### config.mk
export PLATFORM = ihp-sg13g2
export DESIGN_NAME = tree_vote_scheduler
export DESIGN_NICKNAME = d
export VERILOG_FILES = /design/src/rtl/tree_vote_scheduler.sv
export SDC_FILE = /design/constraint.sdc
export NUM_CORES = 1
export LEC_CHECK = 0
export BUFFER_PORTS_ARGS = -buffer_cell sg13g2_buf_4
export CAP_MARGIN = 20
export CORE_ASPECT_RATIO = 0.5
export CORE_MARGIN = 25
export CORE_UTILIZATION = 47
export CTS_CLUSTER_DIAMETER = 30
export CTS_CLUSTER_SIZE = 7
export DETAILED_ROUTE_END_ITERATION = 16
export PLACE_DENSITY_LB_ADDON = 0.15
export SLEW_MARGIN = 40
export SYNTH_ARGS = -nofsm -noshare
export SYNTH_HDL_FRONTEND = slang
export SYNTH_SLANG_ARGS = --single-unit
export TNS_END_PERCENT = 10
### constraint.sdc
create_clock -name clk -period 1 [get_ports clk]
set_input_delay 0.05 -clock clk [delete_from_list [all_inputs] [get_ports clk]]
set_output_delay 0.05 -clock clk [all_outputs]
set_load 0.01 [all_outputs]
### src/rtl/tree_vote_scheduler.sv
// Time-multiplexes one shared bank of per-class decision trees across the ensemble.
// It accumulates the votes for each class and returns the winning class and its score.
module tree_vote_scheduler #(
    parameter  int N_FEAT  = 51,
    parameter  int N_CLASS = 6,
    parameter  int N_TREE  = 4,
    localparam int CLS_W   = (N_CLASS > 1) ? $clog2(N_CLASS) : 1,
    localparam int TREE_W  = (N_TREE > 1) ? $clog2(N_TREE) : 1,
    localparam int SC_W    = $clog2(N_TREE + 1)
) (
    input  logic              clk,
    input  logic              rst,
    input  logic              in_valid,
    output logic              in_ready,
    input  logic [N_FEAT-1:0] in_feat,
    output logic [N_FEAT-1:0] tree_feat,
    output logic [CLS_W-1:0]  tree_class_sel,
    output logic [TREE_W-1:0] tree_idx_sel,
    input  logic              tree_vote,
    output logic              out_valid,
    input  logic              out_ready,
    output logic [CLS_W-1:0]  out_class,
    output logic [SC_W-1:0]   out_score,
    output logic              busy
);

    typedef enum logic [1:0] {IDLE, EVAL, RESULT} state_t;

    localparam logic [CLS_W-1:0]  LAST_CLASS = CLS_W'(N_CLASS - 1);
    localparam logic [TREE_W-1:0] LAST_TREE  = TREE_W'(N_TREE - 1);

    state_t            state, state_nxt;
    logic [N_FEAT-1:0] feat_nxt;
    logic [CLS_W-1:0]  cls_nxt, best_class, best_class_nxt, out_class_nxt, upd_class;
    logic [TREE_W-1:0] idx_nxt;
    logic [SC_W-1:0]   acc, acc_nxt, sum, best_score, best_score_nxt, out_score_nxt, upd_score;

    assign in_ready  = (state == IDLE);
    assign out_valid = (state == RESULT);
    assign busy      = (state != IDLE);

    always_ff @(posedge clk) begin
        if (rst) begin
            state          <= IDLE;
            tree_feat      <= '0;
            tree_class_sel <= '0;
            tree_idx_sel   <= '0;
            acc            <= '0;
            best_score     <= '0;
            best_class     <= '0;
            out_class      <= '0;
            out_score      <= '0;
        end else begin
            state          <= state_nxt;
            tree_feat      <= feat_nxt;
            tree_class_sel <= cls_nxt;
            tree_idx_sel   <= idx_nxt;
            acc            <= acc_nxt;
            best_score     <= best_score_nxt;
            best_class     <= best_class_nxt;
            out_class      <= out_class_nxt;
            out_score      <= out_score_nxt;
        end
    end

    // Strict greater-than on class completion keeps the lowest class index on ties.
    always_comb begin
        state_nxt      = state;
        feat_nxt       = tree_feat;
        cls_nxt        = tree_class_sel;
        idx_nxt        = tree_idx_sel;
        acc_nxt        = acc;
        best_score_nxt = best_score;
        best_class_nxt = best_class;
        out_class_nxt  = out_class;
        out_score_nxt  = out_score;
        sum            = acc + SC_W'(tree_vote);
        upd_score      = best_score;
        upd_class      = best_class;

        case (state)
            IDLE: begin
                if (in_valid) begin
                    feat_nxt       = in_feat;
                    cls_nxt        = '0;
                    idx_nxt        = '0;
                    acc_nxt        = '0;
                    best_score_nxt = '0;
                    best_class_nxt = '0;
                    state_nxt      = EVAL;
                end
            end
            EVAL: begin
                if (tree_idx_sel != LAST_TREE) begin
                    acc_nxt = sum;
                    idx_nxt = tree_idx_sel + TREE_W'(1);
                end else begin
                    if (sum > best_score) begin
                        upd_score = sum;
                        upd_class = tree_class_sel;
                    end
                    best_score_nxt = upd_score;
                    best_class_nxt = upd_class;
                    acc_nxt        = '0;
                    idx_nxt        = '0;
                    if (tree_class_sel == LAST_CLASS) begin
                        out_class_nxt = upd_class;
                        out_score_nxt = upd_score;
                        state_nxt     = RESULT;
                    end else begin
                        cls_nxt = tree_class_sel + CLS_W'(1);
                    end
                end
            end
            RESULT: begin
                if (out_ready) begin
                    state_nxt = IDLE;
                end
            end
            default: state_nxt = IDLE;
        endcase
    end

endmodule

==> results of run 1 <==
## power by group
group	internal [mW]	total [mW]	switching, mW
Combinational	0.436	0.781	0.345
Clock	2.41	3.43	1.01
Sequential	4.10	4.15	0.0475
Total	6.95	8.36	1.41
## repair_timing
item / in CTS / in global routing
resized for setup: 9 / 25
setup buffers: 1 / 4
setup endpoints to repair: 45 / 54
hold endpoints to repair: 52 / 0
pin swaps: 2 / 12
hold buffers: 52 / 0
## sequential cells by signal, summed over array words and instances, names as in the netlist
| register | flops |
|---|---|
| tree_class_sel | 3 |
| out_score | 3 |
| best_score | 3 |
| best_class | 3 |
| acc | 3 |
| out_class | 3 |
| state | 2 |
| tree_feat | 51 |
| tree_idx_sel | 2 |
## how the worst max path moves through the flow
| stage | from | slack (ps) | cells after the start | to |
|---|---|---|---|---|
| 2_1_floorplan | acc[1]$_SDFFE_PP0P_ | -40 | 6 | best_score[1]$_SDFFE_PP0P_ |
| 3_3_place_gp | acc[0]$_SDFFE_PP0P_ | -40 | 6 | best_class[2]$_SDFFE_PP0P_ |
| 3_5_place_dp | acc[0]$_SDFFE_PP0P_ | -110 | 6 | best_class[0]$_SDFFE_PP0P_ |
| 4_1_cts | acc[0]$_SDFFE_PP0P_ | -100 | 6 | best_class[0]$_SDFFE_PP0P_ |
| 5_1_grt | acc[0]$_SDFFE_PP0P_ | -180 | 6 | best_class[1]$_SDFFE_PP0P_ |
| 6_report | acc[0]$_SDFFE_PP0P_ | -100 | 6 | best_class[0]$_SDFFE_PP0P_ |
## stage by stage
| stage | hold slack (ps) | worst slack [ps] |
|---|---|---|
| 2_1_floorplan | 155.8 | -37.59 |
| 3_3_place_gp | 218.7 | -39.76 |
| 3_5_place_dp | 222.1 | -111.8 |
| 4_1_cts | 12.01 | -98.53 |
| 5_1_grt | 26.48 | -179.5 |
| 6_report | 20.92 | -99.92 |
## synthesized netlist by cell type, drive strengths merged
library cell	n
nor2	21
dfrbpq	73
or2	3
nand3	10
a21o	5
nor2b	5
nand2b	5
nor3	12
nand2	107
a21oi	65
tiehi	1
and3	4
buf	22
mux2	5
inv	10
and2	4
a22oi	4
xnor2	4
nand3b	2
o21ai	15
## cells by family after synthesis
logic type / Yosys count / synth area share
and+or+nand+nor: 173 / 0.2225
AOI/OAI and AO/OA: 89 / 0.1356
DFF: 73 / 0.5785
buffers and inverters: 32 / 0.03816
muxes: 5 / 0.01468
xor gates and xnor gates: 4 / 0.009393
other: 1 / 0.001174
## cells in the final DEF, fill, tap and decap left out, types with 5 or more instances in the layout
cell	synthesis	layout
buf_4	0	125
nand2_1	107	102
tiehi	1	73
dfrbpq_1	73	70
a21oi_1	64	59
dlygate4sd3_1	0	52
buf_1	18	46
inv_1	10	17
nor2_1	20	17
buf_2	3	17
buf_16	0	16
o21ai_1	15	15
nand3_1	10	10
nor3_1	11	8
a21oi_2	1	6
nand2_2	0	5
a21o_1	5	5
mux2_1	5	5
## metal layers
layer   share of wire  global-route usage  wire (um)  vias up
Metal5        0.00034                   0          6        -
Metal2           0.56              0.2172       9797     1604
Metal4          0.020                   0        344        2
Metal1              -                   -          -     1875
Metal3           0.42              0.1252       7360       70
## cell type report
| type | instances | area (um2) |
|---|---|---|
| flip-flops and latches | 73 | 3582 |
| repair buffers | 242 | 3199 |
| multi-input cells | 271 | 2446 |
| fillers | 434 | 2205 |
| clock buffers | 17 | 749.3 |
| tie cells | 73 | 529.8 |
| inverters | 10 | 54.43 |
| clock inverters | 7 | 38.10 |
## worst max-delay path: stages (launching register included)
cell,delay (ps)
dfrbpq_2,220
nor2_2,40
o21ai_1,90
and3_1,160
a21oi_2,80
nor3_2,180
mux2_1,200
==> summary.md, run 1 <==
| Metric | Value |
|---|---|
| GP Congestion | 0.5592 |
| Layout net count | 744 |
| Fin crit period | between 1000 and 1500 ps |
| RSZ-0062 raised after global routing | true |
| WP data required | 1170 ps |
| Max-fanout violation count | 1 |
| Non-filler cells, final | between 600 and 700 |
| Top cell type's share of synthesized area | 0.5785 |
| GR Overflow Total | 0 |
| Slew Viols, Final | 0 |
| Overall Power | 8.356 mW |
| Initial antenna violation count | 0 |
| Reg2reg path depth | 6 |
| CTS max path bufs | 2 |
| Hold Path Origin | rst |
| Chip height | 131.1 um |
| DR iter-0 viols | around 180 |
| Status | finished, violations left |
| Seq/Total Area, Yosys | 0.5785 |
| Maxcap violations | 0 |
| Final Cell Area | between 10,000 and 15,000 um2 |
| CTS H-tree lvls | 4 |
| Worst Hold End | out_score[1]$_SDFFE_PP0P_ |
| Share of cells above drive strength 1 | 0.2684 |
| Mean post-synth cell area | 16.40 um2 |
| Clock insertion delay at the later pin of the skew report | 290 ps |
| Leak Pwr | 251.4 nW |
| Fin worst setup slack | -99.92 ps |
| Final-report hold violation count | 0 |
| Slew @ Worst Pin | 195.3 ps |
| Drt pass-1 iters | 4 |
| First-pass GRT wire length | 25,910 um |
| Initial core utilization | 0.4829 |
| Final WL | ~18,000 um |
| Row cnt | 21 |
| TritonCTS Sinks | 73 |
| # IOs | 121 |
| Final core utilization | 0.8278 |
| Relative slew slack | 0.9221 |
| Diode count | 0 |
| Tapcells | 0 |
| HP Class | input port to flop |
| Mapped Cells | 377 |
| Cell total after placement | approximately 610 |
| Area growth syn-to-layout | 71.44% |
| Vias in the first global route | around 3,600 |
| Placed cell area | 8807 um2 |
| Worst r2r src | acc[0]$_SDFFE_PP0P_ |
| Clock Skew | a little under 7 ps |
| TritonCTS clock tree | done |
| #FFs+latches synth | 73 |
| Clock-pin slew on the worst setup and hold paths | 30 ps |
| Reg2reg setup slack | -100 ps |
| Core Box Area | 12,800 um2 |
| Fin crit share | 1.100 |
| Via-per-instance ratio | 5.124 |
| Final setup TNS | -537.7 ps |
| Max Fanout on Critical Path | 6 |
| Fmax | slightly above 900 MHz |
| Antenna-violating nets left | 0 |
| Cell accounting for the most synthesized area | dfrbpq_1 |
| Dpl hpwl | 12,350 um |
| Largest net degree at the start of global routing | 17 |
| WL/cell | between 20 and 30 um |
| Routed vias | around 3,600 |
| Crit path DAT | 1270 ps |
| Num CTS Buffers | 17 |
| Synth Warn # | 1 |
| CP startpoint kind | flop |
| Hold Crit Depth | 4 |
| Clk Tree Root Cell | buf_8 |
| Die Area | 27,820 um2 |
| Synth area leaders | dfrbpq_1, nand2_1, a21oi_1, nor2_1, o21ai_1 |
| Failing checks | fanout limit, setup timing |
| # DRC | 0 |
| Port bufs | 120 |
| Post-Syn Area | a little over 6000 um2 |
| Tot GR Track Use | 0.08305 |
| Synth unique cells | 26 |
| Setup-failing EPs final | 8 |
| Pwr/cell area | 788.5 nW/um2 |
| Die width | 212.2 um |
| RR Endpoint | best_class[0]$_SDFFE_PP0P_ |
| CP Class | flop to flop |
| VDD IR max | 15.57 mV |
| Setup crit end kind | flop |
Note: power is estimated with default switching activity, not from simulation.
==> inputs of run 2 (changes only) <==
--- a/config.mk
+++ b/config.mk
@@ -8,7 +8,6 @@
 export BUFFER_PORTS_ARGS = -buffer_cell sg13g2_buf_4
 export CAP_MARGIN = 20
 export CORE_ASPECT_RATIO = 0.5
-export CORE_MARGIN = 25
 export CORE_UTILIZATION = 47
 export CTS_CLUSTER_DIAMETER = 30
 export CTS_CLUSTER_SIZE = 7
==> run 2 against run 1 <==
Net effect: the run still ends with fanout limit, setup timing unresolved; largest cell class unchanged; via count shrank 1.8%; critical endpoint unchanged; critical path type unchanged; maximum frequency is 3.0% higher; sequential share of layout area about the same; global-route usage is 0.82 points higher; die area down 18%.
==> summary.md, run 2 (synthesis gave the netlist of run 1 again) <==
| Metric | Value |
|---|---|
| WP data required | 1180 ps (about the same) |
| Final core utilization | 0.8258 (-0.002032) |
| Most frequent cells in the layout | buf_4, nand2_1, tiehi, dfrbpq_1, a21oi_1 |
| RR Endpoint | best_class[0]$_SDFFE_PP0P_ |
| Relative slew slack | 0.9154 (-0.006728) |
| Initial core utilization | 0.4814 (-0.001433) |
| RSZ-0062 raised after global routing | true |
| TritonCTS Sinks | 73 (unchanged) |
| HP Class | input port to flop |
| Reg2reg setup slack | -70 ps (+30 ps) |
| Worst r2r src | acc[0]$_SDFFE_PP0P_ |
| Max Fanout on Critical Path | 6 (unchanged) |
| Tapcells | 0 (unchanged) |
| Max-fanout violation count | 1 (unchanged) |
| Setup-failing EPs final | 10 (+2) |
| Crit path DAT | 1240 ps (-30 ps) |
| Clk Tree Root Cell | buf_8 |
| CP Class | flop to flop |
| Metal3 wire length | 6711 um (-8.8%) |
| Fin crit share | 1.068 (-0.03218) |
| Initial antenna violation count | 0 (unchanged) |
| Chip height | 116.1 um (-11%) |
| CP startpoint kind | flop |
| Setup crit end kind | flop |
| Num CTS Buffers | 17 (unchanged) |
| Slew Viols, Final | 0 (unchanged) |
| Dpl hpwl | 10,700 um (-13%) |
| CP endpoint | best_class[0]$_SDFFE_PP0P_ |
| Failing checks | fanout limit, setup timing |
| Largest register FFs | 51 (unchanged) |
| Layout net count | 748 (+0.54%) |
| Pwr/cell area | 785.4 nW/um2 (-0.39%) |
| Max stage delay cell, worst path | dfrbpq_2 |
| Final-report hold violation count | 0 (unchanged) |
| Most common cell after layout, fill and taps aside | buf_4 |
| Port bufs | 120 (unchanged) |
| WL Metal4 | 372 um (+8.1%) |
| Fmax | 936.6 MHz (+3.0%) |
| Row cnt | 21 (unchanged) |
| WP depth | 6 (unchanged) |
| Largest net degree at the start of global routing | 17 (unchanged) |
| WL/cell | 22.32 um (-12%) |
| CTS H-tree lvls | 4 (unchanged) |
| First-pass GRT wire length | 23,770 um (-8.2%) |
| Largest Register | tree_feat |
| Drt pass-1 iters | 4 (unchanged) |
| Cell family with most CP delay | simple AND/OR/NAND/NOR gates |
| # DRC | 0 (unchanged) |
| Cell total after placement | 617 (+0.65%) |
| GR Overflow Total | 0 (unchanged) |
| Via-per-instance ratio | 5.004 (-2.3%) |
| Die width | 197.2 um (-7.1%) |
| Final WL | 15,550 um (-11%) |
| Pre-CTS setup slack | -80.31 ps (+31.50 ps) |
| # IOs | 121 (unchanged) |
| Slew @ Worst Pin | 212.2 ps (+16.87 ps) |
| Routed vias | 3,488 (-1.8%) |
| Share of cells above drive strength 1 | 0.2525 (-0.01589) |
| Fin worst setup slack | -67.74 ps (+32.18 ps) |
| CTS max path bufs | 2 (unchanged) |
| Status | finished, violations left |
| VDD IR max | 16.97 mV (+9.0%) |
| Antenna-violating nets left | 0 (unchanged) |
| Critical-path cell list | nor2_2 > o21ai_1 > and3_1 > a21oi_2 > nor3_2 > mux2_1 |
| Clock insertion delay at the later pin of the skew report | 300 ps (about the same) |
| Leak Pwr | 251.4 nW (about the same) |
| WP buf/inv | 0 (unchanged) |
| Crit. Startpoint | acc[0]$_SDFFE_PP0P_ |
| Area growth syn-to-layout | 71.53% (about the same) |
| GP Congestion | 0.5207 (-6.9%) |
| TritonCTS clock tree | done |
| Hold WS | 59.93 ps (+39.01 ps) |
| Fin crit period | 1068 ps (-32.18 ps) |
| CP peak stage delay | 220 ps (about the same) |
| Vias in the first global route | 3,579 (-1.6%) |
| Reg2reg path depth | 6 (unchanged) |
| Non-filler cells, final | 697 (+0.58%) |
| Tot GR Track Use | 0.09122 (+0.008168) |
| Die Area | 22,890 um2 (-18%) |
| Metal2 WL | 8470 um (-14%) |
| Maxcap violations | 0 (unchanged) |
| Core Box Area | 12,840 um2 (+0.30%) |
| Diode count | 0 (unchanged) |
| DR iter-0 viols | 192 (+9.7%) |
| Clock Skew | 7.125 ps (+0.3684 ps) |
| Clock-pin slew on the worst setup and hold paths | 30 ps (about the same) |
## run 2: cell types whose count changed in the layout (fill, tap and decap cells not counted), moves of 4 or more
cell / before / now
a21oi_2: 6 / 2
buf_4: 125 / 121
buf_1: 46 / 53
a21oi_1: 59 / 63
## run 2: per-layer routing
layer,share of wire,GRT usage,vias up
Metal3,0.43,0.1398,85
Metal1,-,-,1867
Metal4,0.024,0.002141,0
Metal5,0,0,-
Metal2,0.54,0.2340,1536
## run 2: how the worst min path moves through the flow
stage | from | slack (ps) | endpoint | cells after the start
2_1_floorplan | in_feat[0] | 160 | tree_feat[0]$_SDFFE_PP0P_ | 2
3_3_place_gp | in_feat[46] | 220 | tree_feat[46]$_SDFFE_PP0P_ | 3
3_5_place_dp | rst | 220 | out_score[2]$_SDFFE_PP0P_ | 2
4_1_cts | tree_vote | 50 | acc[0]$_SDFFE_PP0P_ | 4
5_1_grt | tree_vote | 70 | acc[0]$_SDFFE_PP0P_ | 4
6_report | tree_vote | 60 | acc[0]$_SDFFE_PP0P_ | 4
## run 2: timing repair
| action | 4_1_cts | 5_1_grt |
|---|---|---|
| hold buffers | 54 | 0 |
| endpoints found under the setup margin | 11 | 66 |
| hold endpoints to repair | 54 | 0 |
| gates cloned | 0 | 0 |
| pin swaps | 9 | 3 |
| setup buffers | 1 | 1 |
| gates resized for setup | 4 | 16 |
## run 2: metrics by stage
stage                     power (mW)  instance area (um2)  setup TNS (ps)
after floorplan                4.398                 6722          -184.7
after global placement         4.762                 8851          -191.8
after detailed placement       4.773                 8851          -421.1
after CTS                      8.336                10540          -367.7
after global routing           8.573                10600           -1215
final                          8.328                10600          -477.4
## run 2: worst reg2reg max path, delay by kind of cell, from the launching register on
kind | cells | stage delay (ps)
and+or+nand+nor | 3 | 380
DFF | 1 | 220
muxes | 1 | 210
AOI/OAI and AO/OA | 2 | 150
## run 2: power by group
part           internal [mW]  switching [mW]  total [mW]
Combinational          0.440           0.329       0.769
Sequential              4.10          0.0432        4.14
Clock                   2.41            1.00        3.41
## run 2: cell type report
cell class / instances / area, um2
Clock buffer: 17 / 749.3
Multi-Input combinational cell: 271 / 2402
Inverter: 10 / 58.06
Tie cell: 73 / 529.8
Timing Repair Buffer: 246 / 3244
Fill cell: 446 / 2237
Clock inverter: 7 / 38.10
Sequential cell: 73 / 3582
==> inputs of run 3 (changes only) <==
--- a/config.mk
+++ b/config.mk
@@ -13,6 +13,7 @@
 export CTS_CLUSTER_SIZE = 7
 export DETAILED_ROUTE_END_ITERATION = 16
 export PLACE_DENSITY_LB_ADDON = 0.15
+export SKIP_LAST_GASP = 1
 export SLEW_MARGIN = 40
 export SYNTH_ARGS = -nofsm -noshare
 export SYNTH_HDL_FRONTEND = slang
==> run 3 against run 2 <==
Net effect: the flow still finishes with violations (fanout limit, setup timing); critical path depth did not move; register-to-register slack barely moved; clock skew about the same; first-iteration DRC count is 3.6% higher; critical endpoint is now best_class[1]$_SDFFE_PP0P_; combinational power fell by 0.9%; hold slack improved by 1.7 ps; die area is the same; final cell count is the same.
==> summary.md, run 3 (synthesis gave the netlist of run 1 again) <==
| Metric | Value |
|---|---|
| WP buf/inv | 0 (unchanged) |
| Critical-path cell list | nor2_2 > o21ai_1 > and3_1 > a21oi_2 > nor3_2 > mux2_1 |
| Antenna-violating nets left | 0 (unchanged) |
| Crit path DAT | 1240 ps (about the same) |
| Max Fanout on Critical Path | 6 (unchanged) |
| Setup-failing EPs final | 14 (+4) |
| Status | finished, violations left |
| WL/cell | 22.15 um (-0.75%) |
| Leak Pwr | 251.7 nW (+0.14%) |
| Metal3 wire length | 6684 um (-0.40%) |
| Tot GR Track Use | 0.09118 (about the same) |
| Fin crit period | 1062 ps (-5.554 ps) |
| CP peak stage delay | 220 ps (about the same) |
| VDD IR max | 16.96 mV (about the same) |
| WP data required | 1170 ps (about the same) |
| CTS max path bufs | 2 (unchanged) |
| Most common cell after layout, fill and taps aside | buf_4 |
| DR iter-0 viols | 199 (+3.6%) |
| Fin worst setup slack | -62.19 ps (+5.554 ps) |
| GP Congestion | 0.5207 (unchanged) |
| Chip height | 116.1 um (unchanged) |
| HP Class | input port to flop |
| Initial core utilization | 0.4814 (unchanged) |
| TritonCTS clock tree | done |
| Clock Skew | 7.561 ps (+0.4365 ps) |
| Slew @ Worst Pin | 212.1 ps (-0.03910 ps) |
| Maxcap violations | 0 (unchanged) |
| Fmax | 941.5 MHz (+0.52%) |
| CP Class | flop to flop |
| Via-per-instance ratio | 4.976 (-0.57%) |
| GR Overflow Total | 0 (unchanged) |
| Clock insertion delay at the later pin of the skew report | 300 ps (about the same) |
| Max stage delay cell, worst path | dfrbpq_2 |
| Share of cells above drive strength 1 | 0.2410 (-0.01148) |
| Largest net degree at the start of global routing | 17 (unchanged) |
| Initial antenna violation count | 0 (unchanged) |
| Port bufs | 120 (unchanged) |
| Pre-CTS setup slack | -80.31 ps (unchanged) |
| Clock-pin slew on the worst setup and hold paths | 30 ps (about the same) |
| Clk Tree Root Cell | buf_8 |
| Final WL | 15,440 um (-0.75%) |
| Max-fanout violation count | 1 (unchanged) |
| Metal2 WL | 8378 um (-1.1%) |
| TritonCTS Sinks | 73 (unchanged) |
| Non-filler cells, final | 697 (unchanged) |
| Die width | 197.2 um (unchanged) |
| Core Box Area | 12,840 um2 (unchanged) |
| Hold WS | 61.65 ps (+1.721 ps) |
| Setup crit end kind | flop |
| WL Metal4 | 374 um (+0.54%) |
| Drt pass-1 iters | 4 (unchanged) |
| CTS H-tree lvls | 4 (unchanged) |
| Die Area | 22,890 um2 (unchanged) |
| Dpl hpwl | 10,700 um (unchanged) |
| Final-layout fill cell count | 450 (+0.90%) |
| Failing checks | fanout limit, setup timing |
| CP startpoint kind | flop |
| Slew Viols, Final | 0 (unchanged) |
| Largest Register | tree_feat |
| First-pass GRT wire length | 23,760 um (about the same) |
| Final-report hold violation count | 0 (unchanged) |
| Row cnt | 21 (unchanged) |
| RSZ-0062 raised after global routing | true |
| Largest register FFs | 51 (unchanged) |
| # DRC | 0 (unchanged) |
| Diode count | 0 (unchanged) |
| Num CTS Buffers | 17 (unchanged) |
| # IOs | 121 (unchanged) |
| Area growth syn-to-layout | 70.94% |
| Relative slew slack | 0.9154 (about the same) |
| Tapcells | 0 (unchanged) |
| Cell total after placement | 617 (unchanged) |
| Most frequent cells in the layout | buf_4, nand2_1, tiehi, dfrbpq_1, a21oi_1 |
| Pwr/cell area | 786.8 nW/um2 (+0.18%) |
| Layout net count | 748 (unchanged) |
| Cell family with most CP delay | simple AND/OR/NAND/NOR gates |
| Vias in the first global route | 3,576 (-0.084%) |
| Fin crit share | 1.062 (-0.005554) |
| Routed vias | 3,468 (-0.57%) |
## run 3: changes by cell type in the layout (fill, tap and decap cells not counted)
cell     previous run  this run
buf_1              53        57
buf_2              14        11
buf_8               5         4
nand2_1           103       104
nand2_2             4         3
nor2_1             16        18
nor2_2              5         3
nor2b_1             4         5
nor2b_2             1         0
## run 3: worst min-delay path, cell delays in order
cell and delay, ps:
buf_4 90, nor2_1 40, o21ai_1 80, a21oi_1 50
## run 3: metal layers
metal   global-route usage  up-vias  part of all wire
Metal5                   0        -                 0
Metal2              0.2340     1524              0.54
Metal3              0.1396       75              0.43
Metal4            0.002141        0             0.024
Metal1                   -     1869                 -
## run 3: timing repair
| action | 4_1_cts | 5_1_grt |
|---|---|---|
| endpoints found under the hold margin | 54 | 0 |
| setup buffers | 1 | 1 |
| pin swaps | 5 | 1 |
| hold buffers | 54 | 0 |
| setup endpoints to repair | 11 | 66 |
| resized for setup | 3 | 7 |
## run 3: worst paths after layout
check	start	endpoint	slack [ps]	cells after the start
min	tree_vote	acc[0]$_SDFFE_PP0P_	60	4
max reg2reg	acc[0]$_SDFFE_PP0P_	best_class[1]$_SDFFE_PP0P_	-60	6
min reg2reg	tree_feat[5]$_SDFFE_PP0P_	tree_feat[5]$_SDFFE_PP0P_	300	2
max	acc[0]$_SDFFE_PP0P_	best_class[1]$_SDFFE_PP0P_	-60	6
## run 3: through the flow
stage	utilization	setup TNS (ps)	cell area, um2	power, mW
after floorplan	-	-184.7	6722	4.398
after global placement	0.6893	-191.8	8851	4.762
after detailed placement	0.6893	-421.1	8851	4.773
after CTS	0.8203	-433.1	10530	8.336
after global routing	0.8229	-2092	10570	8.565
final	0.8229	-610.2	10570	8.314
## run 3: cell type report
| type | count | area [um2] | area share |
|---|---|---|---|
| Clock buffer | 17 | 749.3 | 0.07091 |
| Clock inverter | 7 | 38.10 | 0.003606 |
| Inverter | 10 | 58.06 | 0.005494 |
| Multi-Input combinational cell | 271 | 2388 | 0.2260 |
| Sequential cell | 73 | 3582 | 0.3389 |
| Tie cell | 73 | 529.8 | 0.05014 |
| Timing Repair Buffer | 246 | 3222 | 0.3049 |
## run 3: power breakdown
| group | internal [mW] | total, mW | switching [mW] |
|---|---|---|---|
| registers | 4.10 | 4.14 | 0.0432 |
| clock network | 2.41 | 3.41 | 0.997 |
| logic | 0.434 | 0.762 | 0.328 |
